File: src/rtl/fir_fold_sequencer_if.sv
// Stream and coefficient-port bundle for fir_fold_sequencer.
// The coefficient write signals exist only when FIR_COEF_LOAD_EN is defined.
// master: environment side (drives samples, accepts results).
// slave : the sequencer itself.
interface fir_fold_sequencer_if #(
  parameter int unsigned DWIDTH = 16
);
  logic [DWIDTH-1:0]   i_data;
  logic                i_valid;
  logic                o_ready;
  logic [2*DWIDTH-1:0] o_data;
  logic                o_valid;
  logic                i_ready;
  logic                o_busy;
`ifdef FIR_COEF_LOAD_EN
  logic                i_coef_we;
  logic [3:0]          i_coef_addr;
  logic [DWIDTH-1:0]   i_coef_data;

  modport master (
    output i_data, i_valid, i_ready, i_coef_we, i_coef_addr, i_coef_data,
    input  o_ready, o_data, o_valid, o_busy
  );

  modport slave (
    input  i_data, i_valid, i_ready, i_coef_we, i_coef_addr, i_coef_data,
    output o_ready, o_data, o_valid, o_busy
  );
`else
  modport master (
    output i_data, i_valid, i_ready,
    input  o_ready, o_data, o_valid, o_busy
  );

  modport slave (
    input  i_data, i_valid, i_ready,
    output o_ready, o_data, o_valid, o_busy
  );
`endif
endinterface

File: src/rtl/fir_fold_sequencer.sv
// Folded 15-tap low-pass FIR: a single signed MAC is sequenced over all taps of a
// circular delay line for each accepted sample.
// Optional feature macro: FIR_COEF_LOAD_EN (runtime coefficient write port, IDLE only).
// The multiplier output is registered, so one drain cycle follows the last tap;
// a sample accepted at edge E yields o_valid at edge E+NUM_TAPS+1.
module fir_fold_sequencer #(
  parameter int unsigned DWIDTH   = 16,
  parameter int unsigned NUM_TAPS = 15
) (
  input logic                 clk,
  input logic                 rst,
  fir_fold_sequencer_if.slave bus
);

  localparam int unsigned PW      = 2 * DWIDTH;
  localparam logic [3:0]  LastTap = 4'(NUM_TAPS - 1);
  localparam logic [4:0]  NTaps   = 5'(NUM_TAPS);

  localparam logic [1:0] StIdle = 2'd0;
  localparam logic [1:0] StMac  = 2'd1;
  localparam logic [1:0] StOut  = 2'd2;

  if (NUM_TAPS < 2 || NUM_TAPS > 16) begin : g_bad_taps
    $error("NUM_TAPS must be in 2..16");
  end

  // Low-pass tap set; symmetric about tap 7, taps 15 and up are zero.
  function automatic logic [DWIDTH-1:0] default_coef(input int idx);
    logic [15:0] c;
    case (idx)
      0, 14:   c = 16'hFC9C;
      2, 12:   c = 16'h05A5;
      4, 10:   c = 16'hF40C;
      6, 8:    c = 16'h282D;
      7:       c = 16'h4000;
      default: c = 16'h0000;
    endcase
    return DWIDTH'($signed(c));
  endfunction

  logic [1:0]        state_q, state_d;
  logic              ready_q, ready_d;
  logic              valid_q, valid_d;
  logic [PW-1:0]     data_q, data_d;
  logic [PW-1:0]     acc_q, acc_d;
  logic [PW-1:0]     prod_q, prod_d;
  logic              prod_vld_q, prod_vld_d;
  logic              drain_q, drain_d;
  logic [3:0]        wp_q, wp_d;
  logic [3:0]        kcnt_q, kcnt_d;
  logic [DWIDTH-1:0] x_q [16];
  logic [DWIDTH-1:0] x_d [16];
  logic [DWIDTH-1:0] coef [16];

  logic              accept;
  logic [4:0]        idx_sum;
  logic [3:0]        rd_idx;
  logic signed [PW-1:0] product;

`ifdef FIR_COEF_LOAD_EN
  logic [DWIDTH-1:0] coef_q [16];
  logic [DWIDTH-1:0] coef_d [16];

  // Coefficient writes land only in IDLE and only for taps in use.
  always_comb begin
    coef_d = coef_q;
    if (state_q == StIdle && bus.i_coef_we && ({1'b0, bus.i_coef_addr} < NTaps)) begin
      coef_d[bus.i_coef_addr] = bus.i_coef_data;
    end
  end

  // Coefficient store, reset to the default tap set.
  always_ff @(posedge clk or posedge rst) begin
    if (rst) begin
      for (int i = 0; i < 16; i++) coef_q[i] <= default_coef(i);
    end else begin
      coef_q <= coef_d;
    end
  end

  // Expose the live store to the MAC.
  always_comb begin
    coef = coef_q;
  end
`else
  // Fixed coefficients.
  always_comb begin
    for (int i = 0; i < 16; i++) coef[i] = default_coef(i);
  end
`endif

  // Tap read address: (wp - kcnt) mod NUM_TAPS, kept in 5 bits to avoid underflow.
  always_comb begin
    idx_sum = {1'b0, wp_q} + NTaps - {1'b0, kcnt_q};
    rd_idx  = (idx_sum >= NTaps) ? 4'(idx_sum - NTaps) : idx_sum[3:0];
    product = $signed(coef[kcnt_q]) * $signed(x_q[rd_idx]);
  end

  // Sequencer next-state: accept, issue one tap per cycle, drain, then hold result.
  always_comb begin
    state_d    = state_q;
    valid_d    = valid_q;
    data_d     = data_q;
    acc_d      = acc_q;
    prod_d     = prod_q;
    prod_vld_d = prod_vld_q;
    drain_d    = drain_q;
    wp_d       = wp_q;
    kcnt_d     = kcnt_q;
    x_d        = x_q;
    accept     = (state_q == StIdle) && ready_q && bus.i_valid;

    unique case (state_q)
      StIdle: begin
        if (accept) begin
          x_d[wp_q]  = bus.i_data;
          acc_d      = '0;
          kcnt_d     = '0;
          prod_vld_d = 1'b0;
          drain_d    = 1'b0;
          state_d    = StMac;
        end
      end
      StMac: begin
        if (!drain_q) begin
          prod_d     = product;
          prod_vld_d = 1'b1;
          if (prod_vld_q) acc_d = acc_q + prod_q;
          if (kcnt_q == LastTap) begin
            drain_d = 1'b1;
          end else begin
            kcnt_d = kcnt_q + 4'd1;
          end
        end else begin
          // Fold in the last registered product and publish.
          acc_d      = acc_q + prod_q;
          data_d     = acc_q + prod_q;
          valid_d    = 1'b1;
          drain_d    = 1'b0;
          prod_vld_d = 1'b0;
          state_d    = StOut;
        end
      end
      StOut: begin
        if (bus.i_ready) begin
          valid_d = 1'b0;
          wp_d    = (wp_q == LastTap) ? 4'd0 : wp_q + 4'd1;
          state_d = StIdle;
        end
      end
      default: begin
        state_d = StIdle;
      end
    endcase

    ready_d = (state_d == StIdle);
  end

  // State registers; reset clears any partial result and the delay line.
  always_ff @(posedge clk or posedge rst) begin
    if (rst) begin
      state_q    <= StIdle;
      ready_q    <= 1'b0;
      valid_q    <= 1'b0;
      data_q     <= '0;
      acc_q      <= '0;
      prod_q     <= '0;
      prod_vld_q <= 1'b0;
      drain_q    <= 1'b0;
      wp_q       <= '0;
      kcnt_q     <= '0;
      for (int i = 0; i < 16; i++) x_q[i] <= '0;
    end else begin
      state_q    <= state_d;
      ready_q    <= ready_d;
      valid_q    <= valid_d;
      data_q     <= data_d;
      acc_q      <= acc_d;
      prod_q     <= prod_d;
      prod_vld_q <= prod_vld_d;
      drain_q    <= drain_d;
      wp_q       <= wp_d;
      kcnt_q     <= kcnt_d;
      x_q        <= x_d;
    end
  end

  // Output drive.
  always_comb begin
    bus.o_ready = ready_q;
    bus.o_valid = valid_q;
    bus.o_data  = data_q;
    bus.o_busy  = (state_q == StMac) || (state_q == StOut);
  end

endmodule

File: src/flat_wrapper.sv
// flat-port wrapper written by rule: the top's interface ports become plain ports
module fir_fold_sequencer_flat 
#(
  parameter int unsigned DWIDTH   = 16,
  parameter int unsigned NUM_TAPS = 15
)
  (clk, rst, bus_i_data, bus_i_valid, bus_i_ready, bus_o_ready, bus_o_data, bus_o_valid, bus_o_busy);
  fir_fold_sequencer_if #(.DWIDTH(DWIDTH)) bus_i ();
  input logic clk;
  input logic rst;
  input wire logic [$bits(bus_i.i_data)-1:0] bus_i_data;
  input wire logic [$bits(bus_i.i_valid)-1:0] bus_i_valid;
  input wire logic [$bits(bus_i.i_ready)-1:0] bus_i_ready;
  output wire logic [$bits(bus_i.o_ready)-1:0] bus_o_ready;
  output wire logic [$bits(bus_i.o_data)-1:0] bus_o_data;
  output wire logic [$bits(bus_i.o_valid)-1:0] bus_o_valid;
  output wire logic [$bits(bus_i.o_busy)-1:0] bus_o_busy;
  assign bus_i.i_data = bus_i_data;
  assign bus_i.i_valid = bus_i_valid;
  assign bus_i.i_ready = bus_i_ready;
  assign bus_o_ready = bus_i.o_ready;
  assign bus_o_data = bus_i.o_data;
  assign bus_o_valid = bus_i.o_valid;
  assign bus_o_busy = bus_i.o_busy;
  fir_fold_sequencer #(.DWIDTH(DWIDTH), .NUM_TAPS(NUM_TAPS)) u_core (.clk(clk), .rst(rst), .bus(bus_i));
endmodule
File: config.mk
export PLATFORM = ihp-sg13g2
export DESIGN_NAME = fir_fold_sequencer_flat
export DESIGN_NICKNAME = d
export VERILOG_FILES = /design/src/rtl/fir_fold_sequencer_if.sv /design/src/rtl/fir_fold_sequencer.sv /design/src/flat_wrapper.sv
export SDC_FILE = /design/constraint.sdc
export NUM_CORES = 1
export LEC_CHECK = 0
export BUFFER_PORTS_ARGS = -buffer_cell sg13g2_buf_2
export CORE_MARGIN = 22
export CORE_UTILIZATION = 57
export CTS_CLUSTER_DIAMETER = 40
export CTS_CLUSTER_SIZE = 4
export DETAILED_ROUTE_END_ITERATION = 6
export PLACE_DENSITY = 0.76
export SLEW_MARGIN = 20
export SYNTH_ARGS = -nofsm -noshare
export SYNTH_HDL_FRONTEND = slang
export SYNTH_SLANG_ARGS = --single-unit
File: constraint.sdc
create_clock -name clk -period 10.2 [get_ports clk]
set_input_delay 3.06 -clock clk [delete_from_list [all_inputs] [get_ports clk]]
set_output_delay 3.06 -clock clk [all_outputs]
set_load 0.01 [all_outputs]
==> summary.txt, run 1 <==
Placement
  • Setup WS pre-CTS: 3418 ps
  • Placer Congestion: 0.5815
  • Placed inst area: 0.05728 mm²
  • PortBufs: 54
  • Dpl hpwl: 102800 µm
  • Placed insts: 4128

Timing
  • Crit path time final: about 7000 ps
  • Final setup viols: 0
  • Clock Skew: 11.57 ps
  • Setup tns final: 0 ps
  • Post-route fraction of the period consumed by the critical path: 68.77%
  • PnR worst setup slack: between 3000 and 4000 ps
  • Final max-slew violation count: 0
  • Max-fanout violation count: 1
  • RSZ-0062 raised after global routing: false
  • Max Clk Rate: 142.6 MHz
  • Slew HR: 69.15%
  • Worst slew pin tran: approximately 770 ps
  • Final hold vios: 0

Logic synthesis
  • Post-synthesis register bit count: 364
  • Ys flop type: dfrbpq_1
  • Synth top cells by count: 531 x nand2_1, 396 x o21ai_1, 364 x dfrbpq_1
  • Post-synthesis instance total: approximately 4200
  • Post-synthesis sequential area ratio: 30.00%
  • Net Count, Synth: 4238
  • Synth top area share: between 30% and 40%
  • Most frequent cell after synthesis: nand2_1
  • Syn Area/Cell: 14.09 µm²
  • Number of different library cells in the post-synthesis netlist: 44
  • Synthesis Warnings: 1
  • Top post-synthesis cells by area: dfrbpq_1 30%, mux2_1 10%, xnor2_1 6.5%
  • Cell area after synthesis: 0.05944 mm²
  • Cell taking the most area after synthesis: dfrbpq_1

Worst setup path
  • Crit-path max FO: 8
  • Crit path arrival time: 7220 ps
  • Required time worst endpoint: roughly 10000 ps
  • Start point of the critical path: u_core.wp_q[0]$_DFFE_PP0P_
  • Most frequent CP cell: o21ai_1
  • Crit path buf inv count: 3
  • Crit start category: register
  • CP endpoint kind: register
  • Crit path max-delay family: compound AO/OA/AOI/OAI gates
  • Slowest cell on crit path: a221oi_1
  • R2R Path Start: u_core.wp_q[0]$_DFFE_PP0P_
  • Slowest stage delay, CP: around 500 ps
  • Critical path class: register to register

Finish
  • Post-route design area: 0.06326 mm²
  • Fin cells: 4277
  • Share of cells above drive strength 1: 5.518%
  • Antenna Cells: 0
  • FILL cells: 5252
  • NumNets Final: between 4000 and 5000
  • Area Overhead vs Synth: 6.426%

Clock tree
  • Htree depth: 4
  • Root Driver: buf_16
  • Worst-skew pair later-pin latency: about 340 ps
  • Max Root-Sink Buffers: 3
  • Post-cts hold buffer count: 0
  • Clock-pin slew on the worst setup and hold paths: 20 ps
  • Total CTS buffers: 115
  • CTS tree: built
  • Setup Fix Bufs, Post-CTS: 0
  • Clk sinks: 364
  • Post-CTS resize count: 0

Detailed routing
  • WL final: 133900 µm
  • Post-route ant nets: 0
  • Starting DRT DRC Count: 2766
  • Avg Vias per Cell: ~7.3
  • DRT Pass-1 Iters: 5
  • Routed via count: approximately 31000
  • DRC viols: 0
  • Wire length per cell: 31.30 µm

Outcome
  • Failing checks: fanout limit
  • Status: finished, violations left

Floorplan
  • Tapcells: 0
  • Die W: 366.9 µm
  • Initial Util: a little under three fifths
  • Io pins: 55
  • Die height: 366.9 µm
  • Full die area: 0.1346 mm²
  • Core Footprint: around 0.10 mm²
  • Rows: 85

Flow run
  • Max Cap Viol: 0

Global routing
  • Initial antenna violation count: 0
  • GR Util All Layers: 12.74%
  • Vias in the first global route: between 20000 and 30000
  • Largest net degree at the start of global routing: 17
  • Global route overflow: 0
  • First-pass GRT wire length: 204500 µm

Worst hold path
  • HP Start: u_core.bus.o_data[0]$_DFFE_PP0P_
  • Hold Crit Class: register to register
metal layers:
metal | GRT usage [%] | wire, µm
Metal2 | 31.45 | 63000
Metal3 | 19.54 | 56980
Metal4 | 1.303 | 13450
Metal5 | 0.01274 | 432
cell usage in the layout, fill, tap and decap left out, types with 2 or more instances in the layout:
cell,Yosys,final
nand2_2,4,4
or2_1,48,48
xnor2_1,266,266
nor4_1,21,21
or4_1,7,7
nor2_2,6,6
nor2b_2,2,2
inv_2,2,10
dfrbpq_1,364,364
a21oi_2,6,6
nor3_1,93,93
mux2_1,343,343
xor2_1,120,120
nor2_1,293,293
buf_2,86,54
and2_1,67,67
buf_1,339,402
a22oi_1,132,132
and4_1,13,13
nand3_1,116,116
nand4_1,118,118
o21ai_1,396,396
nand3b_1,14,14
inv_1,75,87
nand2_1,531,531
and3_1,24,24
nor2b_1,32,32
mux4_1,18,18
a221oi_1,82,82
and3_2,4,4
nor3_2,5,5
a21o_1,149,149
nand2b_1,77,77
or3_1,20,20
buf_16,6,129
nor4_2,11,11
a21oi_1,208,208
flip-flops by register name (all words and copies together), names as in the netlist:
name and cells:
u_core.drain_q 1, u_core.acc_q 32, u_core.x_q 256, u_core.prod_vld_q 1, u_core.kcnt_q 4, u_core.bus.o_valid 1
u_core.bus.o_data 32, u_core.prod_q 30, u_core.state_q 2, u_core.wp_q 4, u_core.bus.o_ready 1
stage by stage:
step	util, %	hold WS [ps]
global placement	55.27	270.5
detailed placement	55.27	276.5
finish	61.04	278.9
global route	61.04	294.1
CTS	61.04	282.1
floorplan	-	262.4
area by class of cell:
class	instances	area [µm²]	area share, %
Clock buffer	129	5851	9.250
Clock inverter	20	123.4	0.1950
Inverter	78	433.6	0.6855
Multi-Input combinational cell	3230	35610	56.29
Sequential cell	364	17830	28.19
Timing Repair Buffer	456	3407	5.387
final timing paths:
kind / depth (start not counted) / endpoint / slack, ps
max reg2reg: 32 / u_core.prod_q[30]$_DFFE_PP0P_ / 3190
min reg2reg: 2 / u_core.bus.o_data[0]$_DFFE_PP0P_ / 280
max: 32 / u_core.prod_q[30]$_DFFE_PP0P_ / 3190
min in group asynchronous: 2 / u_core.x_q[235]$_DFFE_PP0P_ / 3040
min: 2 / u_core.bus.o_data[0]$_DFFE_PP0P_ / 280
max in group asynchronous: 9 / u_core.prod_q[7]$_DFFE_PP0P_ / 5430
kinds of logic (layout without fill, tap and decap cells):
| group | after synthesis | after routing | share of synthesized area, % |
|---|---|---|---|
| simple gates | 1509 | 1509 | 21.87 |
| xor+xnor | 386 | 386 | 9.427 |
| flops | 364 | 364 | 30.00 |
| mux | 361 | 361 | 11.63 |
| compound gates | 974 | 974 | 16.99 |
| buf+inv | 624 | 683 | 10.09 |
tightest hold or removal path, delay by kind of cell (launching register included):
family / cells / cell delay, ps
DFF: 1 / 170
and+or+nand+nor: 1 / 40
AOI/OAI and AO/OA: 1 / 40
Power of run 1 is left out: the tool's default activity adds up to more than one toggle a clock period on the data nets, which glitch-free logic cannot reach.
==> inputs of run 2 (changes only) <==
- ABC_AREA: not set -> 1
- PLACE_DENSITY: 0.76 -> 0.77
- clock period: 10.2 -> 7.1 ns (I/O delays scaled with it)
==> run 2 against run 1 <==
The run still ends with fanout limit unresolved. Fmax increased by 21%. Critical endpoint is now u_core.prod_q[20]$_DFFE_PP0P_. Critical path depth is 15 higher. Hold slack better by 3.5 ps. Count of clock-buffer cells in the layout stayed put.
==> summary.txt, run 2 <==
Outcome
  • Status: finished, violations left (unchanged)
  • Failing checks: fanout limit (unchanged)

Global routing
  • GRT busiest layer: Metal2 (unchanged)
  • Grt Metal4 use: 0.9029% (was 1.303%)
  • Vias in the first global route: 27858 (was 29788)
  • Metal3 Use GR: 17.33% (was 19.54%)
  • Initial antenna violation count: 0 (unchanged)
  • First-pass GRT wire length: 175700 µm (was 204500 µm)
  • GR Util All Layers: 11.42% (was 12.74%)
  • Largest net degree at the start of global routing: 17 (unchanged)
  • Metal2 GRT Util: 28.68% (was 31.45%)
  • Global route overflow: 0 (unchanged)

Clock tree
  • CTS tree: built (unchanged)
  • Worst-skew pair later-pin latency: 340 ps (about the same)
  • Htree depth: 4 (unchanged)
  • Clk sinks: 364 (unchanged)
  • Total CTS buffers: 114 (was 115)
  • Post-cts hold buffer count: 0 (unchanged)
  • Setup Fix Bufs, Post-CTS: 0 (unchanged)
  • Clock-pin slew on the worst setup and hold paths: 20 ps (about the same)
  • Post-CTS resize count: 0 (unchanged)
  • Max Root-Sink Buffers: 3 (unchanged)
  • Root Driver: buf_16 (unchanged)

Worst setup path
  • Required time worst endpoint: 7320 ps (was 10410 ps)
  • Critical path class: register to register (unchanged)
  • Crit path arrival time: 6020 ps (was 7220 ps)
  • Crit-path max FO: 8 (unchanged)
  • Crit path max-delay family: simple AND/OR/NAND/NOR gates (was compound AO/OA/AOI/OAI gates)
  • Slowest cell on crit path: buf_1 (was a221oi_1)
  • Crit start category: register (unchanged)
  • Slowest stage delay, CP: 250 ps (was 510 ps)
  • CP endpoint kind: register (unchanged)
  • Crit path buf inv count: 14 (was 3)

Finish
  • Fin cells: 4675 (was 4277)
  • FILL cells: 5014 (was 5252)
  • Antenna Cells: 0 (unchanged)
  • Sequential cell area: 0.01783 mm² (unchanged)
  • Number of flip-flops under the largest register name: 256 (unchanged)
  • Share of cells above drive strength 1: 11.04% (was 5.518%)
  • NumNets Final: 4665 (was 4265)
  • Area Overhead vs Synth: 9.645% (was 6.426%)
  • Commonest non-fill, non-tap cells in the layout: 1149 x nand2_1, 516 x nand3_1, 412 x inv_1 (was 531 x nand2_1, 402 x buf_1, 396 x o21ai_1)
  • Area of the multi-input gates: 0.03064 mm² (was 0.03561 mm²)
  • Most common cell after layout, fill and taps aside: nand2_1 (unchanged)
  • Largest Register: u_core.x_q (unchanged)

Detailed routing
  • Routed via count: 28995 (was 31368)
  • Starting DRT DRC Count: 1818 (was 2766)
  • Wire length per cell: 23.84 µm (was 31.30 µm)
  • DRC viols: 0 (unchanged)
  • Avg Vias per Cell: 6.202 (was 7.334)
  • DRT Pass-1 Iters: 5 (unchanged)
  • WL final: 111500 µm (was 133900 µm)
  • Post-route ant nets: 0 (unchanged)

Floorplan
  • Die height: 352.8 µm (was 366.9 µm)
  • Rows: 81 (was 85)
  • Full die area: 0.1245 mm² (was 0.1346 mm²)
  • Core Footprint: 0.09450 mm² (was 0.1036 mm²)
  • Io pins: 55 (unchanged)
  • Die W: 352.8 µm (was 366.9 µm)
  • Initial Util: 57.53% (was 57.35%)
  • Tapcells: 0 (unchanged)

Placement
  • PortBufs: 54 (unchanged)
  • Placer Congestion: 0.4985 (was 0.5815)
  • Placed insts: 4529 (was 4128)
  • Dpl hpwl: 86170 µm (was 102800 µm)

Worst hold path
  • Hold Crit Class: register to register (unchanged)

Logic synthesis
  • Synthesis Warnings: 1 (unchanged)
  • Net Count, Synth: 4449 (was 4238)
  • Post-synthesis sequential area ratio: 32.80% (was 30.00%)
  • Ys flop type: dfrbpq_1 (unchanged)
  • Post-synthesis register bit count: 364 (unchanged)
  • Synth top area share: 32.80% (was 30.00%)
  • Cell area after synthesis: 0.05437 mm² (was 0.05944 mm²)
  • Number of different library cells in the post-synthesis netlist: 35 (was 44)
  • Synth top cells by count: 1149 x nand2_1, 516 x nand3_1, 403 x inv_1 (was 531 x nand2_1, 396 x o21ai_1, 364 x dfrbpq_1)
  • Post-synthesis instance total: 4429 (was 4218)
  • Cell taking the most area after synthesis: dfrbpq_1 (unchanged)
  • Top post-synthesis cells by area: dfrbpq_1 33%, nand2_1 15%, nand3_1 8.6% (was dfrbpq_1 30%, mux2_1 10%, xnor2_1 6.5%)
  • Syn Area/Cell: 12.28 µm² (was 14.09 µm²)
  • Most frequent cell after synthesis: nand2_1 (unchanged)

Timing
  • Crit path time final: 5804 ps (was 7014 ps)
  • Max-fanout violation count: 1 (unchanged)
  • Final max-slew violation count: 0 (unchanged)
  • Worst slew pin tran: 698.0 ps (was 773.6 ps)
  • Max Clk Rate: 172.3 MHz (was 142.6 MHz)
  • Clock Skew: 13.86 ps (was 11.57 ps)
  • RSZ-0062 raised after global routing: false (unchanged)
  • Post-route fraction of the period consumed by the critical path: 81.75% (was 68.77%)
  • Setup tns final: 0 ps (unchanged)
  • Final hold vios: 0 (unchanged)
  • Final setup viols: 0 (unchanged)
  • Slew HR: 72.16% (was 69.15%)

Flow run
  • Max Cap Viol: 0 (unchanged)
run 2: tightest hold or removal path, stage by stage, from the launching register on:
cell and delay (ps):
dfrbpq_1 170, inv_1 30, a21oi_1 50
run 2: layer usage:
| metal | part of all wire (%) | routed length [µm] |
|---|---|---|
| Metal2 | 51 | 56400 |
| Metal3 | 42 | 46390 |
| Metal4 | 7.7 | 8560 |
| Metal5 | 0.11 | 120 |
run 2: layout make-up:
class	count	area share [%]
inverter	446	4.316
sequential	364	29.91
clock inverter	17	0.1765
multi-input combinational	3373	51.40
timing repair buffer	346	4.377
clock buffer	129	9.816
run 2: cell families after synthesis:
| logic type | after synthesis | share of synthesized area [%] |
|---|---|---|
| mux | 26 | 0.8677 |
| compound gates | 633 | 10.95 |
| xor+xnor | 260 | 6.942 |
| flops | 364 | 32.80 |
| buf+inv | 692 | 10.84 |
| simple gates | 2454 | 37.60 |
run 2: worst paths after layout:
check	slack (ps)	cells after the start	to	from
max in group asynchronous	3550	8	u_core.bus.o_data[23]$_DFFE_PP0P_	rst
worst max-delay path	1300	47	u_core.prod_q[20]$_DFFE_PP0P_	u_core.kcnt_q[0]$_DFFE_PP0P_
worst min register to register	280	2	u_core.bus.o_data[28]$_DFFE_PP0P_	u_core.bus.o_data[28]$_DFFE_PP0P_
min in group asynchronous	2070	2	u_core.x_q[240]$_DFFE_PP0P_	rst
worst max register to register	1300	47	u_core.prod_q[20]$_DFFE_PP0P_	u_core.kcnt_q[0]$_DFFE_PP0P_
worst min-delay path	280	2	u_core.bus.o_data[28]$_DFFE_PP0P_	u_core.bus.o_data[28]$_DFFE_PP0P_
run 2: per-stage QoR:
step | area [µm²] | util [%] | setup WS (ps) | hold slack, ps
6_report | 59610 | 63.08 | 1296 | 282.3
5_1_grt | 59610 | 63.08 | 725.5 | 294.9
4_1_cts | 59610 | 63.08 | 1431 | 285.2
3_5_place_dp | 53650 | 56.78 | 1430 | 278.7
3_3_place_gp | 53650 | 56.78 | 1584 | 274.7
2_1_floorplan | 54370 | - | 1672 | 265.5
Power of run 2 is left out for the same reason.
==> inputs of run 3 (changes only) <==
- ABC_AREA: 1 -> 0
- PLACE_DENSITY: 0.77 -> 0.76
- clock period: 7.1 -> 5.6 ns (I/O delays scaled with it)
==> run 3 against run 2 <==
Sequential share of layout area decreased by 3.2 points. Global-route usage grew 1.7 points. Utilization increased by 1.4 points. Count of clock-buffer cells in the layout stayed put. Sequential cell count unchanged. Die area up 8.1%. Final cell count fell by 0.90%. Critical path depth shrank 11. Hold slack worse by 5.4 ps. The run still ends with fanout limit unresolved. Via count grew 15%. Critical path type unchanged.
==> summary.txt, run 3 (synthesis results as in run 1) <==
Outcome
  • Status: finished, violations left (unchanged)
  • Failing checks: fanout limit (unchanged)

Timing
  • Clock Skew: 31.07 ps (was 13.86 ps)
  • Worst slew pin tran: 570.6 ps (was 698.0 ps)
  • Slew HR: 77.24% (was 72.16%)
  • Max Clk Rate: 182.1 MHz (was 172.3 MHz)
  • PnR worst setup slack: 109.4 ps (was 1296 ps)
  • Post-route fraction of the period consumed by the critical path: 98.05% (was 81.75%)
  • Final max-slew violation count: 0 (unchanged)
  • Max-fanout violation count: 1 (unchanged)
  • Crit path time final: 5491 ps (was 5804 ps)
  • Final setup viols: 0 (unchanged)
  • Final hold vios: 0 (unchanged)
  • RSZ-0062 raised after global routing: true (was false)
  • Setup tns final: 0 ps (unchanged)

Finish
  • Commonest non-fill, non-tap cells in the layout: 625 x buf_1, 521 x nand2_1, 396 x o21ai_1 (was 1149 x nand2_1, 516 x nand3_1, 412 x inv_1)
  • Area Overhead vs Synth: 12.38% (was 9.645%)
  • FILL cells: 4998 (was 5014)
  • Antenna Cells: 0 (unchanged)
  • Area of the multi-input gates: 0.03585 mm² (was 0.03064 mm²)
  • Largest Register: u_core.x_q (unchanged)
  • Share of cells above drive strength 1: 9.627% (was 11.04%)
  • NumNets Final: 4624 (was 4665)
  • Sequential cell area: 0.01784 mm² (was 0.01783 mm²)
  • Fin cells: 4633 (was 4675)
  • Most common cell after layout, fill and taps aside: buf_1 (was nand2_1)
  • Number of flip-flops under the largest register name: 256 (unchanged)

Detailed routing
  • DRC viols: 0 (unchanged)
  • Post-route ant nets: 0 (unchanged)
  • Avg Vias per Cell: 7.175 (was 6.202)
  • WL final: 141100 µm (was 111500 µm)
  • Metal2 Wirelength: 66700 µm (was 56400 µm)
  • Routed via count: 33240 (was 28995)
  • DR WL Metal4: 14920 µm (was 8560 µm)
  • DRT Pass-1 Iters: 5 (unchanged)
  • Wire length per cell: 30.45 µm (was 23.84 µm)
  • Starting DRT DRC Count: 2958 (was 1818)
  • WL Metal3: 59030 µm (was 46390 µm)

Clock tree
  • Max Root-Sink Buffers: 3 (unchanged)
  • Root Driver: buf_16 (unchanged)
  • Clk sinks: 364 (unchanged)
  • Worst-skew pair later-pin latency: 350 ps (was 340 ps)
  • Htree depth: 4 (unchanged)
  • Clock-pin slew on the worst setup and hold paths: 20 ps (about the same)
  • CTS tree: built (unchanged)
  • Post-cts hold buffer count: 0 (unchanged)
  • Total CTS buffers: 114 (unchanged)

Worst setup path
  • Critical path class: register to register (unchanged)
  • Required time worst endpoint: 5820 ps (was 7320 ps)
  • Slowest cell on crit path: dfrbpq_2 (was buf_1)
  • Crit path arrival time: 5710 ps (was 6020 ps)
  • Crit path max-delay family: XOR/XNOR gates (was simple AND/OR/NAND/NOR gates)
  • R2R Path Start: u_core.kcnt_q[0]$_DFFE_PP0P_ (unchanged)
  • CP endpoint kind: register (unchanged)
  • Most frequent CP cell: xnor2_1
  • Crit path buf inv count: 6 (was 14)
  • Crit-path max FO: 7 (was 8)
  • Slowest stage delay, CP: 230 ps (was 250 ps)
  • Start point of the critical path: u_core.kcnt_q[0]$_DFFE_PP0P_ (unchanged)
  • Crit start category: register (unchanged)

Worst hold path
  • Hold Crit Class: register to register (unchanged)
  • HP Start: u_core.bus.o_data[26]$_DFFE_PP0P_ (was u_core.bus.o_data[28]$_DFFE_PP0P_)

Floorplan
  • Io pins: 55 (unchanged)
  • Tapcells: 0 (unchanged)
  • Die height: 366.9 µm (was 352.8 µm)
  • Core Footprint: 0.1036 mm² (was 0.09450 mm²)
  • Full die area: 0.1346 mm² (was 0.1245 mm²)
  • Die W: 366.9 µm (was 352.8 µm)
  • Rows: 85 (was 81)
  • Initial Util: 57.35% (was 57.53%)

Global routing
  • GR Util All Layers: 13.10% (was 11.42%)
  • Global route overflow: 0 (unchanged)
  • First-pass GRT wire length: 210300 µm (was 175700 µm)
  • Largest net degree at the start of global routing: 17 (unchanged)
  • Initial antenna violation count: 0 (unchanged)
  • Vias in the first global route: 30510 (was 27858)

Placement
  • Dpl hpwl: 105200 µm (was 86170 µm)
  • Placer Congestion: 0.5566 (was 0.4985)
  • PortBufs: 54 (unchanged)
  • Setup WS pre-CTS: -172.5 ps (was 1430 ps)
  • Placed insts: 4322 (was 4529)

Flow run
  • Max Cap Viol: 0 (unchanged)
[run 3: layout make-up]
| cell class | count | share of cell area (%) |
|---|---|---|
| multi-input combinational | 3230 | 53.67 |
| sequential | 364 | 26.71 |
| timing repair buffer | 816 | 10.05 |
| clock buffer | 129 | 8.760 |
| inverter | 78 | 0.6519 |
| clock inverter | 16 | 0.1521 |
[run 3: timing repair]
item / CTS / global route
endpoints found under the setup margin: 4 / 10
setup buffers: 21 / 146
gates cloned: 0 / 0
gates resized for setup: 8 / 148
pin swaps: 13 / 122
[run 3: worst reg2reg max path: cells and delay by family, from the launching register on]
family,cells,stage delay [ps]
XOR/XNOR,11,1950
AO/OA/AOI/OAI,12,1400
AND/OR/NAND/NOR,7,1130
buffers and inverters,6,700
flip-flops,1,230
[run 3: per-stage QoR]
step                      utilization, %  hold WS (ps)  area, µm²
after floorplan                        -         262.4      59440
after global placement             56.88         271.5      58940
final                              64.45         276.9      66790
after detailed placement           56.88         274.9      58940
after CTS                          62.83         280.7      65120
after global routing               64.45         290.0      66790
[run 3: final timing paths]
kind                            slack [ps]  cells after the start                                end
worst max-delay path                   110                     36      u_core.prod_q[28]$_DFFE_PP0P_
min in group asynchronous             1660                      2         u_core.x_q[59]$_DFFE_PP0P_
worst min register to register         280                      2  u_core.bus.o_data[26]$_DFFE_PP0P_
max in group asynchronous             2740                      7         u_core.x_q[20]$_DFFE_PP0P_
worst max register to register         110                     36      u_core.prod_q[28]$_DFFE_PP0P_
worst min-delay path                   280                      2  u_core.bus.o_data[26]$_DFFE_PP0P_
[run 3: routing by layer]
metal | track usage [%] | part of all wire (%) | vias up
Metal5 | 0.04842 | 0.30 | -
Metal1 | - | - | 15637
Metal4 | 1.230 | 11 | 53
Metal2 | 32.52 | 47 | 15492
Metal3 | 20.01 | 42 | 2058
Power of run 3 is left out for the same reason.
